**src/rtl/cosine_arbiter_pkg.sv**
```systemverilog
// Shared types and constants for the cosine datapath arbiter.
// Optional statistics counters are enabled with COSINE_ARBITER_STATS_EN.
package cosine_arbiter_pkg;

  localparam int COS_LATENCY = 6;
  localparam int FP_W        = 32;
  localparam int MAX_REQ     = 8;
  localparam int ID_W        = $clog2(MAX_REQ);

  typedef enum logic [1:0] {
    IDLE,
    INFLIGHT,
    FULL
  } slot_state_e;

  typedef struct packed {
    logic            v;
    logic [ID_W-1:0] id;
  } tag_t;

endpackage

```
**src/rtl/rr_arbiter.sv**
```systemverilog
// Round-robin arbiter: one-hot grant among requests, the granted index
// becomes lowest priority on the next cycle.
module rr_arbiter #(
  parameter int NUM_REQ = 2
) (
  input  logic               clk,
  input  logic               reset,
  input  logic [NUM_REQ-1:0] req,
  output logic [NUM_REQ-1:0] grant
);

  localparam int PTR_W = (NUM_REQ > 1) ? $clog2(NUM_REQ) : 1;

  logic [PTR_W-1:0] ptr;
  logic [PTR_W-1:0] ptr_nxt;
  logic             found;

  always_comb begin
    grant   = '0;
    ptr_nxt = ptr;
    found   = 1'b0;
    for (int i = 0; i < NUM_REQ; i++) begin
      for (int k = 0; k < NUM_REQ; k++) begin
        if (!found && req[k] && (((int'(ptr) + i) % NUM_REQ) == k)) begin
          grant[k] = 1'b1;
          ptr_nxt  = PTR_W'((k + 1) % NUM_REQ);
          found    = 1'b1;
        end
      end
    end
  end

  always_ff @(posedge clk or posedge reset) begin
    if (reset) begin
      ptr <= '0;
    end else if (found) begin
      ptr <= ptr_nxt;
    end
  end

endmodule

```
**src/rtl/cosine_arbiter.sv**
```systemverilog
// Shares one pipelined cosine datapath between NUM_REQ requesters with
// per-requester result slots. Define COSINE_ARBITER_STATS_EN for counters.
module cosine_arbiter
  import cosine_arbiter_pkg::*;
#(
  parameter int NUM_REQ = 2,
  parameter int LATENCY = COS_LATENCY,
  parameter int DATA_W  = FP_W
) (
  input  logic                      clk,
  input  logic                      reset,
  input  logic [NUM_REQ-1:0]        req_valid,
  input  logic [NUM_REQ*DATA_W-1:0] req_angle,
  output logic [NUM_REQ-1:0]        req_ready,
  output logic [NUM_REQ-1:0]        rsp_valid,
  output logic [NUM_REQ*DATA_W-1:0] rsp_data,
  input  logic [NUM_REQ-1:0]        rsp_ready,
  output logic                      cos_clk_en,
  output logic [DATA_W-1:0]         cos_angle,
  input  logic [DATA_W-1:0]         cos_result,
  output logic                      busy
`ifdef COSINE_ARBITER_STATS_EN
  ,
  output logic [31:0]               stat_issued,
  output logic [31:0]               stat_stall
`endif
);

  slot_state_e         state     [NUM_REQ];
  slot_state_e         state_nxt [NUM_REQ];
  logic [NUM_REQ-1:0]  idle;
  logic [NUM_REQ-1:0]  eligible;
  logic                accept;
  logic [ID_W-1:0]     grant_id;
  logic [DATA_W-1:0]   angle_sel;
  tag_t                iss_p0;
  tag_t                tag_p [LATENCY];
  tag_t                cap;

  // Nothing is granted while reset is held so req_ready reads 0 immediately.
  always_comb begin
    idle = '0;
    for (int k = 0; k < NUM_REQ; k++) begin
      idle[k] = (state[k] == IDLE);
    end
    eligible = req_valid & idle & {NUM_REQ{~reset}};
  end

  rr_arbiter #(
    .NUM_REQ(NUM_REQ)
  ) u_rr (
    .clk  (clk),
    .reset(reset),
    .req  (eligible),
    .grant(req_ready)
  );

  always_comb begin
    accept    = |req_ready;
    grant_id  = '0;
    angle_sel = '0;
    for (int k = 0; k < NUM_REQ; k++) begin
      if (req_ready[k]) begin
        grant_id  = ID_W'(k);
        angle_sel = req_angle[k*DATA_W +: DATA_W];
      end
    end
  end

  // Issue stage: iss_p0 travels with cos_angle, then LATENCY tag stages
  // line up the final tag with the datapath result.
  always_ff @(posedge clk or posedge reset) begin
    if (reset) begin
      cos_angle <= '0;
      iss_p0    <= '0;
      for (int s = 0; s < LATENCY; s++) begin
        tag_p[s] <= '0;
      end
    end else begin
      if (accept) begin
        cos_angle <= angle_sel;
      end
      iss_p0.v  <= accept;
      iss_p0.id <= grant_id;
      tag_p[0]  <= iss_p0;
      for (int s = 1; s < LATENCY; s++) begin
        tag_p[s] <= tag_p[s-1];
      end
    end
  end

  assign cap = tag_p[LATENCY-1];

  // The capture edge itself needs no datapath advance, so the last stage is
  // left out of the enable.
  always_comb begin
    cos_clk_en = accept | iss_p0.v;
    for (int s = 0; s < LATENCY - 1; s++) begin
      cos_clk_en = cos_clk_en | tag_p[s].v;
    end
  end

  always_ff @(posedge clk or posedge reset) begin
    if (reset) begin
      for (int k = 0; k < NUM_REQ; k++) begin
        state[k] <= IDLE;
      end
    end else begin
      for (int k = 0; k < NUM_REQ; k++) begin
        state[k] <= state_nxt[k];
      end
    end
  end

  always_comb begin
    for (int k = 0; k < NUM_REQ; k++) begin
      state_nxt[k] = state[k];
      case (state[k])
        IDLE:     if (req_ready[k]) state_nxt[k] = INFLIGHT;
        INFLIGHT: if (cap.v && (cap.id == ID_W'(k))) state_nxt[k] = FULL;
        FULL:     if (rsp_ready[k]) state_nxt[k] = IDLE;
        default:  state_nxt[k] = IDLE;
      endcase
    end
  end

  // Result slots keep their value after a pop until the next capture.
  always_ff @(posedge clk or posedge reset) begin
    if (reset) begin
      rsp_data <= '0;
    end else begin
      for (int k = 0; k < NUM_REQ; k++) begin
        if (cap.v && (cap.id == ID_W'(k))) begin
          rsp_data[k*DATA_W +: DATA_W] <= cos_result;
        end
      end
    end
  end

  always_comb begin
    rsp_valid = '0;
    for (int k = 0; k < NUM_REQ; k++) begin
      rsp_valid[k] = (state[k] == FULL);
    end
    busy = ~(&idle);
  end

`ifdef COSINE_ARBITER_STATS_EN
  always_ff @(posedge clk or posedge reset) begin
    if (reset) begin
      stat_issued <= '0;
      stat_stall  <= '0;
    end else begin
      if (accept) begin
        stat_issued <= stat_issued + 32'd1;
      end
      if ((|req_valid) && !accept) begin
        stat_stall <= stat_stall + 32'd1;
      end
    end
  end
`endif

endmodule

```
**config.mk**
```make
export PLATFORM = asap7
export DESIGN_NAME = cosine_arbiter
export DESIGN_NICKNAME = d
export VERILOG_FILES = /design/src/rtl/cosine_arbiter_pkg.sv /design/src/rtl/rr_arbiter.sv /design/src/rtl/cosine_arbiter.sv
export SDC_FILE = /design/constraint.sdc
export NUM_CORES = 1
export LEC_CHECK = 0
export BUFFER_PORTS_ARGS = -buffer_cell BUFx3_ASAP7_75t_R
export CORE_MARGIN = 2
export CORE_UTILIZATION = 46
export CORNER = BC
export CTS_CLUSTER_DIAMETER = 30
export DETAILED_ROUTE_END_ITERATION = 16
export PLACE_DENSITY = 0.85
export SYNTH_ARGS = -nofsm -noshare
export SYNTH_HDL_FRONTEND = slang
export SYNTH_SLANG_ARGS = --single-unit
```
**constraint.sdc**
```tcl
# times in ps, capacitances in fF
create_clock -name clk -period 257 [get_ports clk]
set_clock_uncertainty 5 [all_clocks]
set_input_delay 51.4 -clock clk [delete_from_list [all_inputs] [get_ports clk]]
set_output_delay 51.4 -clock clk [all_outputs]
set_load 0.5 [all_outputs]
```
-- Word level (Yosys, flattened, before mapping)
Index checks and enable logic that the tools add are counted.
- bitwise gates (word level): 11
- multiplexer cells: 22
- reduce and logical (&&, ||, !) cells: 23
- equality and inequality tests: 12
- add/sub/neg operators: 1
- operators with widths (cell ; number):
    $logic_not 32->1 ; 2
    $mux 32 ; 2
    $mux 1 ; 12
    $mux 2 ; 6
    $pmux 2 s3 ; 2
    $logic_and 1x1->1 ; 9
    $ne 2x1->1 const B ; 4
    $eq 2x2->1 const B ; 3
    $or 1x1->1 ; 6
    $reduce_and 3->1 ; 2
    $and 2x2->2 ; 2
    $eq 2x1->1 const B ; 2
    $logic_not 2->1 ; 2
    $ne 2x2->1 const B ; 2
    $reduce_and 2->1 ; 2
    $reduce_bool 4->1 ; 1
    $eq 3x1->1 const B ; 1
    $logic_not 1->1 ; 3
    $logic_not 3->1 ; 1
    $not 1->1 ; 2
    $reduce_or 2->1 ; 1
    $add 1x1->1 const B ; 1
    $and 1x1->1 const A ; 1
- output and inout port bits: 102
- bits of input ports: 102
- register bits after elaboration: 129

-- Longest topological paths before layout
Gate-level depths: netlist of run 1.
- word-level depth: 24
- depth in mapped cells: 6

-- Cells and area by module
From an unflattened synthesis of run 1, not the netlist that was laid out.
- cells, all modules: 546
- area total of the unflattened synthesis: 77.784 um2
- modules (own cells, without submodules) (module ; cells an instance ; instances ; area each (um2)):
    cosine_arbiter ; 537 ; 1 ; 76.778
    rr_arbiter ; 9 ; 1 ; 1.006

-- Worst setup path after synthesis of run 1
No wires, ideal clock.
- path type: input to output
- start point: input port reset
- end point: output port req_ready[1]
- cell stages on the path: 4
- path slack: -3.8 ps
- data required time: 200.6 ps
- buffers on the path: 1
- arrival: 204.4 ps
- path through: INVx4 -> AND4x2 -> AOI21x1 -> BUFx4f
- longest elaborated chain between the ends: 16
- RTL lines (item ; line ; RTL):
    start: declaration ; cosine_arbiter.sv:11 ; input logic reset,
    $not 1->1 (*) ; cosine_arbiter.sv:46 ; eligible = req_valid & idle & {NUM_REQ{~reset}};
    $and 2x2->2 (*) ; cosine_arbiter.sv:46 ;
    $logic_and 1x1->1 ; rr_arbiter.sv:24 ; if (!found && req[k] && (((int'(ptr) + i) % NUM_REQ) == k)) begin
    $mux 1 ; rr_arbiter.sv:24 ;
    $logic_not 1->1 ; rr_arbiter.sv:24 ;
    $logic_and 1x1->1 (2 in series) ; rr_arbiter.sv:24 ;
    $mux 1 ; rr_arbiter.sv:24 ;
    $logic_not 1->1 ; rr_arbiter.sv:24 ;
    $logic_and 1x1->1 (2 in series) ; rr_arbiter.sv:24 ;
    $mux 1 ; rr_arbiter.sv:24 ;
    $logic_not 1->1 ; rr_arbiter.sv:24 ;
    $logic_and 1x1->1 (2 in series) ; rr_arbiter.sv:24 ;
    $mux 1 (*) ; rr_arbiter.sv:24 ;
    end: declaration ; cosine_arbiter.sv:14 ; output logic [NUM_REQ-1:0] req_ready,
Every way passes the cells marked *; elsewhere a longest branch is shown, timed or not.

-- Worst setup path after layout of run 1
- start point: register state[1] (netlist name)
- end point: output port req_ready[0]
- longest elaborated chain between the ends: 10
- RTL lines (item ; line ; RTL):
    start: declaration ; cosine_arbiter.sv:29 ; slot_state_e state [NUM_REQ];
    start signal: indexed assignment ; cosine_arbiter.sv:110 ; state[k] <= state_nxt[k];
    $logic_not 2->1 ; cosine_arbiter.sv:44 ; idle[k] = (state[k] == IDLE);
    $and 2x2->2 (2 in series) ; cosine_arbiter.sv:46 ;
    $logic_and 1x1->1 (2 in series) ; rr_arbiter.sv:24 ;
    $mux 1 ; rr_arbiter.sv:24 ;
    $logic_not 1->1 ; rr_arbiter.sv:24 ;
    $logic_and 1x1->1 (2 in series) ; rr_arbiter.sv:24 ;
    $mux 1 ; rr_arbiter.sv:24 ;
No other way between the ends.

==> results.json, run 1 <==
{
  "via_per_inst": 6.37,
  "die_y_um": 16.4,
  "crit_path_max_fanout": 3,
  "dr.pass1.iters": 4,
  "netlist_area_sq_um": 71.0,
  "die_w_um": 16.4,
  "place_ws_ps": 41.3,
  "path_class": "flop to output pin",
  "path_cells": "NAND2x1 > OR4x2 > AND2x6 > BUFx3",
  "critPathRequiredTime_ps": 201,
  "dpl.hpwl_um": 1460,
  "gp_congestion": 0.562,
  "grt_overflow": 0,
  "peakVddDrop_v": 0.00795,
  "synth_cell_types": 24,
  "tightest_slew_ps": 195,
  "cts_buffers": 17,
  "period_needed_ps": 247,
  "nNetsFinal": 968,
  "power.total_mw": 3.69,
  "fin_util": 0.725,
  "cts.reportedPaths.clkPinSlew_ps": 10,
  "grt_usage": 0.0938,
  "cp_slowest_cell": "DFFASRHQNx1",
  "area_delta_synth_final_pct": 53.5,
  "post_cts_resized": 0,
  "relSlewSlack": 0.392,
  "cap_violations": 0,
  "whs_endpoint": "cos_angle[25]$_DFFE_PP0P_",
  "p_leak_nw": 52.8,
  "core.rowCount": 45,
  "grt_pass1_vias": 5825,
  "arrival_ps": 191,
  "path_buf_inv": 1,
  "ys_seq_elements": 115,
  "stdcell_area_sq_um": 109,
  "layout_commonest_cell": "BUFx3",
  "clockBufferDepth": 2,
  "endpoint_kind": "output pin",
  "synth_warnings": 1,
  "cts_tree": "done",
  "final_cell_mix": "217 x BUFx3, 118 x INVx1, 115 x DFFASRHQNx1, 115 x TIEHIx1, 96 x BUFx2",
  "antenna_cells": 0,
  "fin_crit_sh": 0.963,
  "status": "completed",
  "drcViolationCount": 0,
  "worstHoldStart": "req_angle[57]",
  "reg2reg_to": "cos_angle[10]$_DFFE_PP0P_",
  "synth.avg_cell_area_sq_um": 0.160,
  "die-area_sq_um": 270,
  "ant_nets": 0,
  "cpPeakStageDelay_ps": 45,
  "setup_slack_ps": 9.63,
  "placed_cell_area_sq_um": 95.1,
  "p_per_area_nw_per_um2": 33900,
  "drt_iter0_drc": 199,
  "grt_pass1_wl_um": 3140,
  "hold_viol": 0,
  "insertion_delay_ps": 60,
  "worstRegToRegCells": 6,
  "coreArea_sq_um": 150,
  "wl_um": 2160,
  "max_freq_mhz": 4040,
  "r2r-start": "state[3]$_DFFE_PP0P_",
  "synthCells": 443,
  "io_pins": 204,
  "rsz0062_at_grt": "false",
  "htreeDepth": 4,
  "synth_seq_area_share": 0.614,
  "num_vias": 6170,
  "initial_core_util": 0.472,
  "cts_root_buffer": "BUFx4",
  "hold_depth": 2,
  "setup_viol": 0,
  "crit_family": "simple AND/OR/NAND/NOR gates",
  "reg2reg_slack_ps": 36,
  "drive_gt1_frac": 0.516,
  "setup_tns_ps": 0,
  "hp-class": "input pin to flop",
  "portBuffers": 203,
  "slew_violations": 0,
  "routedWlPerCell_um": 2.23,
  "grt_max_degree": 116,
  "start_kind": "flop",
  "cts.sinks": 115
}
flip-flops by register name, indices dropped and copies added, names as in the netlist:
register	cells
rsp_data	64
cos_angle	32
tag_p	10
state	4
cap	2
iss_p0	2
u_rr.ptr	1
cell families (layout without fill, tap and decap cells):
| kind of cell | after synthesis | in the layout | synth area share |
|---|---|---|---|
| buffers and inverters | 145 | 466 | 0.103 |
| DFF | 115 | 115 | 0.614 |
| other | 1 | 115 | 0.000616 |
| AOI/OAI and AO/OA | 134 | 134 | 0.219 |
| and+or+nand+nor | 48 | 49 | 0.0633 |
synth_stat cells:
library cell	n	area, sq um
AND2x2	2	0.175
AND2x6	1	0.175
AND4x1	1	0.102
AND4x2	2	0.233
AO21x1	34	2.97
AO222x2	32	5.60
AO32x1	2	0.233
AOI21x1	1	0.117
BUFx2	19	1.39
BUFx3	6	0.525
BUFx4f	1	0.117
DFFASRHQNx1	115	43.6
INVx1	118	5.16
INVx4	1	0.0875
NAND2x1	34	2.97
NOR2x1	2	0.175
NOR2x2	1	0.146
OA21x2	65	6.63
OR2x2	1	0.0875
OR3x1	1	0.0875
OR4x1	1	0.102
OR4x2	1	0.117
OR5x1	1	0.117
TIEHIx1	1	0.0437
power by group:
part,internal [mW],total [mW],switching [mW]
logic,0.952,1.55,0.593
registers,1.10,1.25,0.144
clock network,0.617,0.899,0.283
layer usage:
layer,share of wire,wire (um),track usage
M6,0,0,0
M7,0,0,0
M5,0.059,128,0.0389
M2,0.29,633,0.173
M3,0.46,994,0.180
M4,0.19,402,0.0731
what timing repair did:
item | in CTS | in global routing
endpoints found under the setup margin | 1 | 1
hold endpoints to repair | 90 | 18
cloned | 1 | 0
hold buffers | 80 | 16
pin swaps | 2 | 1
setup buffers | 2 | 6
worst max-delay path by stage:
| stage | from | cells past startpoint | slack (ps) | to |
|---|---|---|---|---|
| 2_1_floorplan | reset | 4 | 11 | req_ready[1] |
| 3_3_place_gp | reset | 5 | 43 | req_ready[0] |
| 3_5_place_dp | reset | 5 | 41 | req_ready[0] |
| 4_1_cts | state[3]$_DFFE_PP0P_ | 3 | 0.4 | req_ready[0] |
| 5_1_grt | state[1]$_DFFE_PP0P_ | 4 | 6 | req_ready[0] |
| 6_report | state[1]$_DFFE_PP0P_ | 4 | 10 | req_ready[0] |
stage by stage:
step                      hold slack, ps  instances
after floorplan                     25.8        557
after global placement              26.4        832
after detailed placement            26.6        832
after CTS                         0.0215        947
after global routing               0.607        969
final                               4.59        969
area by class of cell:
cell class / count / area [sq um]
well taps: 90 / 2.62
clock buffers: 28 / 5.64
clock inverters: 4 / 0.306
tie cells: 115 / 5.03
fillers: 602 / 41.3
flip-flops and latches: 115 / 43.6
inverters: 119 / 5.26
repair buffers: 315 / 26.3
multi-input cells: 183 / 20.2
(Power assumes the default switching activity.)
==> run 2: changes to the inputs <==
- ABC_AREA: default -> 1
- CORE_UTILIZATION: 46 -> 48
- PLACE_DENSITY: 0.85 -> 0.86
==> run 2 against run 1 <==
Net effect:
- clock power is 14% lower
- count of clock-buffer cells in the layout shrank 6
- final area increased by 10%
- synthesized cell count up 25%
- largest cell class unchanged
- total power rose by 0.12%
- sequential cell count unchanged
- setup slack better by 0.76 ps
- die area grew 9.9%
==> results.json, run 2 <==
{
  "rsz0062_at_grt": "false",
  "wl_um": 2250,
  "synthCells": 554,
  "setup_tns_ps": 0,
  "start_kind": "flop",
  "io_pins": 204,
  "crit_path_max_fanout": 7,
  "p_per_area_nw_per_um2": 30700,
  "placed_cell_area_sq_um": 108,
  "die_w_um": 17.2,
  "die-area_sq_um": 296,
  "cts_buffers": 17,
  "dr.pass1.iters": 4,
  "use_m2": 0.190,
  "netlist_area_sq_um": 83.8,
  "setup_viol": 0,
  "portBuffers": 203,
  "grt_usage": 0.0917,
  "slew_violations": 0,
  "synth_common_cells": "118 x INVx1, 115 x DFFASRHQNx1, 67 x AO21x1, 67 x NOR2x1, 34 x OAI21x1",
  "synthTopCellsByArea": "DFFASRHQNx1 52%, AO21x1 7.0%, NOR2x1 7.0%",
  "drt_iter0_drc": 172,
  "synth.avg_cell_area_sq_um": 0.151,
  "grt_overflow": 0,
  "whs_endpoint": "state[1]$_DFFE_PP0P_",
  "synth_warnings": 1,
  "num_vias": 6854,
  "reg2reg_to": "cos_angle[26]$_DFFE_PP0P_",
  "die_y_um": 17.2,
  "async_flop_share": 1.00,
  "synth_top_cell_by_area": "DFFASRHQNx1",
  "coreArea_sq_um": 170,
  "nNetsFinal": 1078,
  "fin_crit_sh": 0.960,
  "arrival_ps": 190,
  "r2r-start": "state[1]$_DFFE_PP0P_",
  "synth_cell_types": 25,
  "htreeDepth": 4,
  "gp_congestion": 0.568,
  "path_class": "flop to output pin",
  "hold_viol": 0,
  "period_needed_ps": 247,
  "netlist.area_leader.share": 0.520,
  "power.total_mw": 3.70,
  "fin_util": 0.708,
  "grt_max_degree": 43,
  "peakVddDrop_v": 0.00809,
  "largest_reg_flops": 64,
  "antenna_cells": 0,
  "hp-class": "input pin to flop",
  "p_leak_nw": 59.2,
  "core.rowCount": 48,
  "worstRegToRegCells": 7,
  "status": "completed",
  "initial_core_util": 0.493,
  "area_delta_synth_final_pct": 43.6,
  "ys_seq_elements": 115,
  "clockBufferDepth": 2,
  "grtUsagem4": 0.0527,
  "timing.hold.ws_ps": 4.96,
  "cap_violations": 0,
  "synth_ff_type": "DFFASRHQNx1",
  "cts.reportedPaths.clkPinSlew_ps": 11,
  "worstHoldStart": "rsp_ready[1]",
  "via_per_inst": 6.32,
  "tightest_slew_ps": 120,
  "stdcell_area_sq_um": 120,
  "hold_depth": 3,
  "dpl.hpwl_um": 1620,
  "reg_top3": "rsp_data (64), cos_angle (32), tag_p (10)",
  "grt_pass1_wl_um": 3500,
  "routedWlPerCell_um": 2.08,
  "final_cell_mix": "223 x BUFx3, 117 x INVx1, 115 x DFFASRHQNx1, 115 x TIEHIx1, 100 x BUFx2",
  "endpoint_kind": "output pin",
  "drcViolationCount": 0,
  "reg2reg_slack_ps": 38,
  "regMostFlops": "rsp_data",
  "cts_tree": "done",
  "cts.sinks": 115,
  "insertion_delay_ps": 61,
  "top_usage_layer": "M2",
  "grt_pass1_vias": 6381,
  "max_freq_mhz": 4050,
  "layout_commonest_cell": "BUFx3",
  "ant_nets": 0,
  "grtUsagem3": 0.174,
  "synth_most_common_cell": "INVx1",
  "cts_root_buffer": "BUFx4",
  "critPathRequiredTime_ps": 201,
  "synth_seq_area_share": 0.520,
  "drive_gt1_frac": 0.375,
  "relSlewSlack": 0.626
}
==> run 2: cell types whose count changed in the layout (fill, tap and decap cells not counted), moves of 4 or more <==
cell / previous run / this run
OA21x2: 65 / 0
OAI21x1: 0 / 34
BUFx2: 96 / 100
NAND2x1: 34 / 4
BUFx3: 217 / 223
BUFx12: 6 / 2
AO222x2: 32 / 0
BUFx8: 5 / 1
NAND3x1: 0 / 32
AND3x1: 0 / 32
AOI211x1: 0 / 32
AO21x1: 34 / 67
NOR2x1: 2 / 66
==> run 2: cells by family (layout without fill, tap and decap cells) <==
kind of cell / count (synthesis) / count (layout) / share of synthesized area
buf+inv: 156 / 477 / 0.106
simple gates: 147 / 147 / 0.186
compound gates: 135 / 135 / 0.187
flops: 115 / 115 / 0.520
other cells: 1 / 115 / 0.000522
==> run 2: layout make-up <==
cell class,instances,area [sq um]
multi-input cells,282,31.3
repair buffers,325,27.2
flip-flops and latches,115,43.6
fillers,753,49.7
clock buffers,22,4.16
tie cells,115,5.03
inverters,120,5.31
clock inverters,10,0.875
well taps,96,2.80
==> run 2: worst max path at each step <==
stage | slack [ps] | endpoint | from
after floorplan | 71 | cos_clk_en | req_valid[1]
after global placement | 35 | cos_angle[29]$_DFFE_PP0P_ | req_valid[0]
after detailed placement | 32 | cos_angle[0]$_DFFE_PP0P_ | req_valid[0]
after CTS | 4 | req_ready[0] | state[0]$_DFFE_PP0P_
after global routing | 0.6 | cos_clk_en | state[0]$_DFFE_PP0P_
final | 10 | cos_clk_en | state[0]$_DFFE_PP0P_
==> run 2: where the power goes <==
part	internal [mW]	switching (mW)	total, mW
Clock	0.469	0.306	0.775
Combinational	0.903	0.738	1.64
Sequential	1.08	0.197	1.28
==> run 2: layer usage <==
layer  wire length (um)  share of wire  up-vias
M6                    0              0        0
M3                 1030           0.45      640
M4                  379           0.17      118
M2                  731           0.32     3614
M1                    -              -     2482
M5                  117          0.052        0
M7                    0              0        -
==> run 2: repair_timing <==
action / 4_1_cts / 5_1_grt
resized for setup: 0 / 0
hold buffers: 98 / 0
setup buffers: 4 / 3
pin swaps: 1 / 2
setup endpoints to repair: 3 / 2
hold endpoints to repair: 66 / 0
gates cloned: 0 / 0
==> run 2: critical path: stages, from the launching register on <==
cell         delay (ps)
DFFASRHQNx1          44
AND2x4               21
NAND2x2              17
NAND2x1              11
OR3x1                21
BUFx3                13
==> run 2: through the flow <==
step	setup slack [ps]	instances
4_1_cts	3.86	1082
3_5_place_dp	32.0	948
6_report	10.4	1085
2_1_floorplan	70.9	668
5_1_grt	0.624	1085
3_3_place_gp	34.5	948
==> run 3: changes to the inputs <==
- RECOVER_POWER: default -> 25
==> run 3 against run 2 <==
Net effect:
- sequential power is essentially flat
- cell count is the same
- die area is the same
- highest routed layer unchanged
- utilization shrank 0.086 points
- critical endpoint unchanged
- combinational power is essentially flat
- register-to-register slack gained 3 ps
==> results.json, run 3 (synthesis gave the netlist of run 2 again) <==
{
  "grt_pass1_wl_um": 3500,
  "core.rowCount": 48,
  "via_per_inst": 6.31,
  "period_needed_ps": 247,
  "drt_iter0_drc": 153,
  "wl_um": 2250,
  "grt_pass1_vias": 6381,
  "multi_input_area_sq_um": 31.3,
  "grt_overflow": 0,
  "slew_violations": 0,
  "die-area_sq_um": 296,
  "status": "completed",
  "setup_slack_ps": 10.4,
  "gp_congestion": 0.568,
  "htreeDepth": 4,
  "regArea_sq_um": 43.6,
  "final_cell_mix": "219 x BUFx3, 118 x INVx1, 115 x DFFASRHQNx1, 115 x TIEHIx1, 105 x BUFx2",
  "cap_violations": 0,
  "arrival_ps": 190,
  "p_leak_nw": 59.0,
  "dpl.hpwl_um": 1620,
  "n_fill_cell": 756,
  "reg_top3": "rsp_data (64), cos_angle (32), tag_p (10)",
  "path_class": "flop to output pin",
  "coreArea_sq_um": 170,
  "grt_usage": 0.0917,
  "setup_tns_ps": 0,
  "power.total_mw": 3.69,
  "routedWlPerCell_um": 2.07,
  "cts_root_buffer": "BUFx4",
  "worstHoldStart": "rsp_ready[1]",
  "r2r-start": "state[1]$_DFFE_PP0P_",
  "insertion_delay_ps": 60,
  "critPathRequiredTime_ps": 201,
  "place_ws_ps": 32.0,
  "initial_core_util": 0.493,
  "regMostFlops": "rsp_data",
  "p_per_area_nw_per_um2": 30700,
  "cts.sinks": 115,
  "hold_viol": 0,
  "peakVddDrop_v": 0.00857,
  "endpoint_kind": "output pin",
  "cts_buffers": 17,
  "hp-class": "input pin to flop",
  "setup_viol": 0,
  "nNetsFinal": 1078,
  "die_w_um": 17.2,
  "tightest_slew_ps": 135,
  "drive_gt1_frac": 0.374,
  "dr.pass1.iters": 5,
  "die_y_um": 17.2,
  "clockBufferDepth": 2,
  "portBuffers": 203,
  "fin_crit_sh": 0.959,
  "io_pins": 204,
  "num_vias": 6848,
  "crit_path_max_fanout": 7,
  "antenna_cells": 0,
  "reg2reg_slack_ps": 41,
  "cts_tree": "done",
  "max_freq_mhz": 4060,
  "rsz0062_at_grt": "false",
  "relSlewSlack": 0.577,
  "cts.reportedPaths.clkPinSlew_ps": 11,
  "layout_commonest_cell": "BUFx3",
  "largest_reg_flops": 64,
  "start_kind": "flop",
  "ant_nets": 0,
  "crit_path_start": "state[0]$_DFFE_PP0P_",
  "drcViolationCount": 0,
  "grt_max_degree": 43,
  "area_delta_synth_final_pct": 43.4
}
run 3: metrics by stage:
step,instances,instance area [sq um],utilization,hold slack [ps]
floorplan,668,88.8,-,25.8
global placement,948,108,0.632,26.0
detailed placement,948,108,0.632,26.4
CTS,1082,120,0.706,2.63
global route,1085,120,0.707,0.869
finish,1085,120,0.707,5.19
run 3: path summary, 6_finish.rpt:
path | depth (start not counted) | to
setup / recovery | 5 | cos_clk_en
hold / removal | 3 | state[1]$_DFFE_PP0P_
setup reg to reg | 7 | cos_angle[26]$_DFFE_PP0P_
hold reg to reg | 1 | tag_p[20]$_DFF_PP0_
max in group asynchronous | 4 | rsp_data[59]$_DFFE_PP0P_
min in group asynchronous | 3 | state[0]$_DFFE_PP0P_
run 3: area by class of cell:
class                   count  area share
clock buffers              22      0.0346
inverters                 120      0.0440
repair buffers            325       0.225
tie cells                 115      0.0418
well taps                  96      0.0233
clock inverters            10     0.00728
multi-input cells         282       0.261
flip-flops and latches    115       0.363
run 3: repair_timing:
item / in CTS / in global routing
setup buffers: 4 / 3
hold buffers: 98 / 0
pin swaps: 1 / 2
endpoints found under the setup margin: 3 / 2
hold endpoints to repair: 66 / 0
resized for setup: 0 / 0
run 3: critical path, cell delays in order, from the launching register on:
cell	delay, ps
DFFASRHQNx1	44
AND2x4	21
NAND2x2	17
NAND2x1	11
OR3x1	21
BUFx3	13
run 3: where the power goes:
| group | internal (mW) | switching (mW) | total [mW] |
|---|---|---|---|
| sequential | 1.08 | 0.197 | 1.28 |
| combinational | 0.902 | 0.739 | 1.64 |
| clock | 0.469 | 0.306 | 0.775 |
run 3: metal layers:
layer | track usage | routed length, um
M5 | 0.0348 | 118
M3 | 0.174 | 1020
M2 | 0.190 | 730
M6 | 0 | 0
M7 | 0 | 0
M4 | 0.0527 | 374
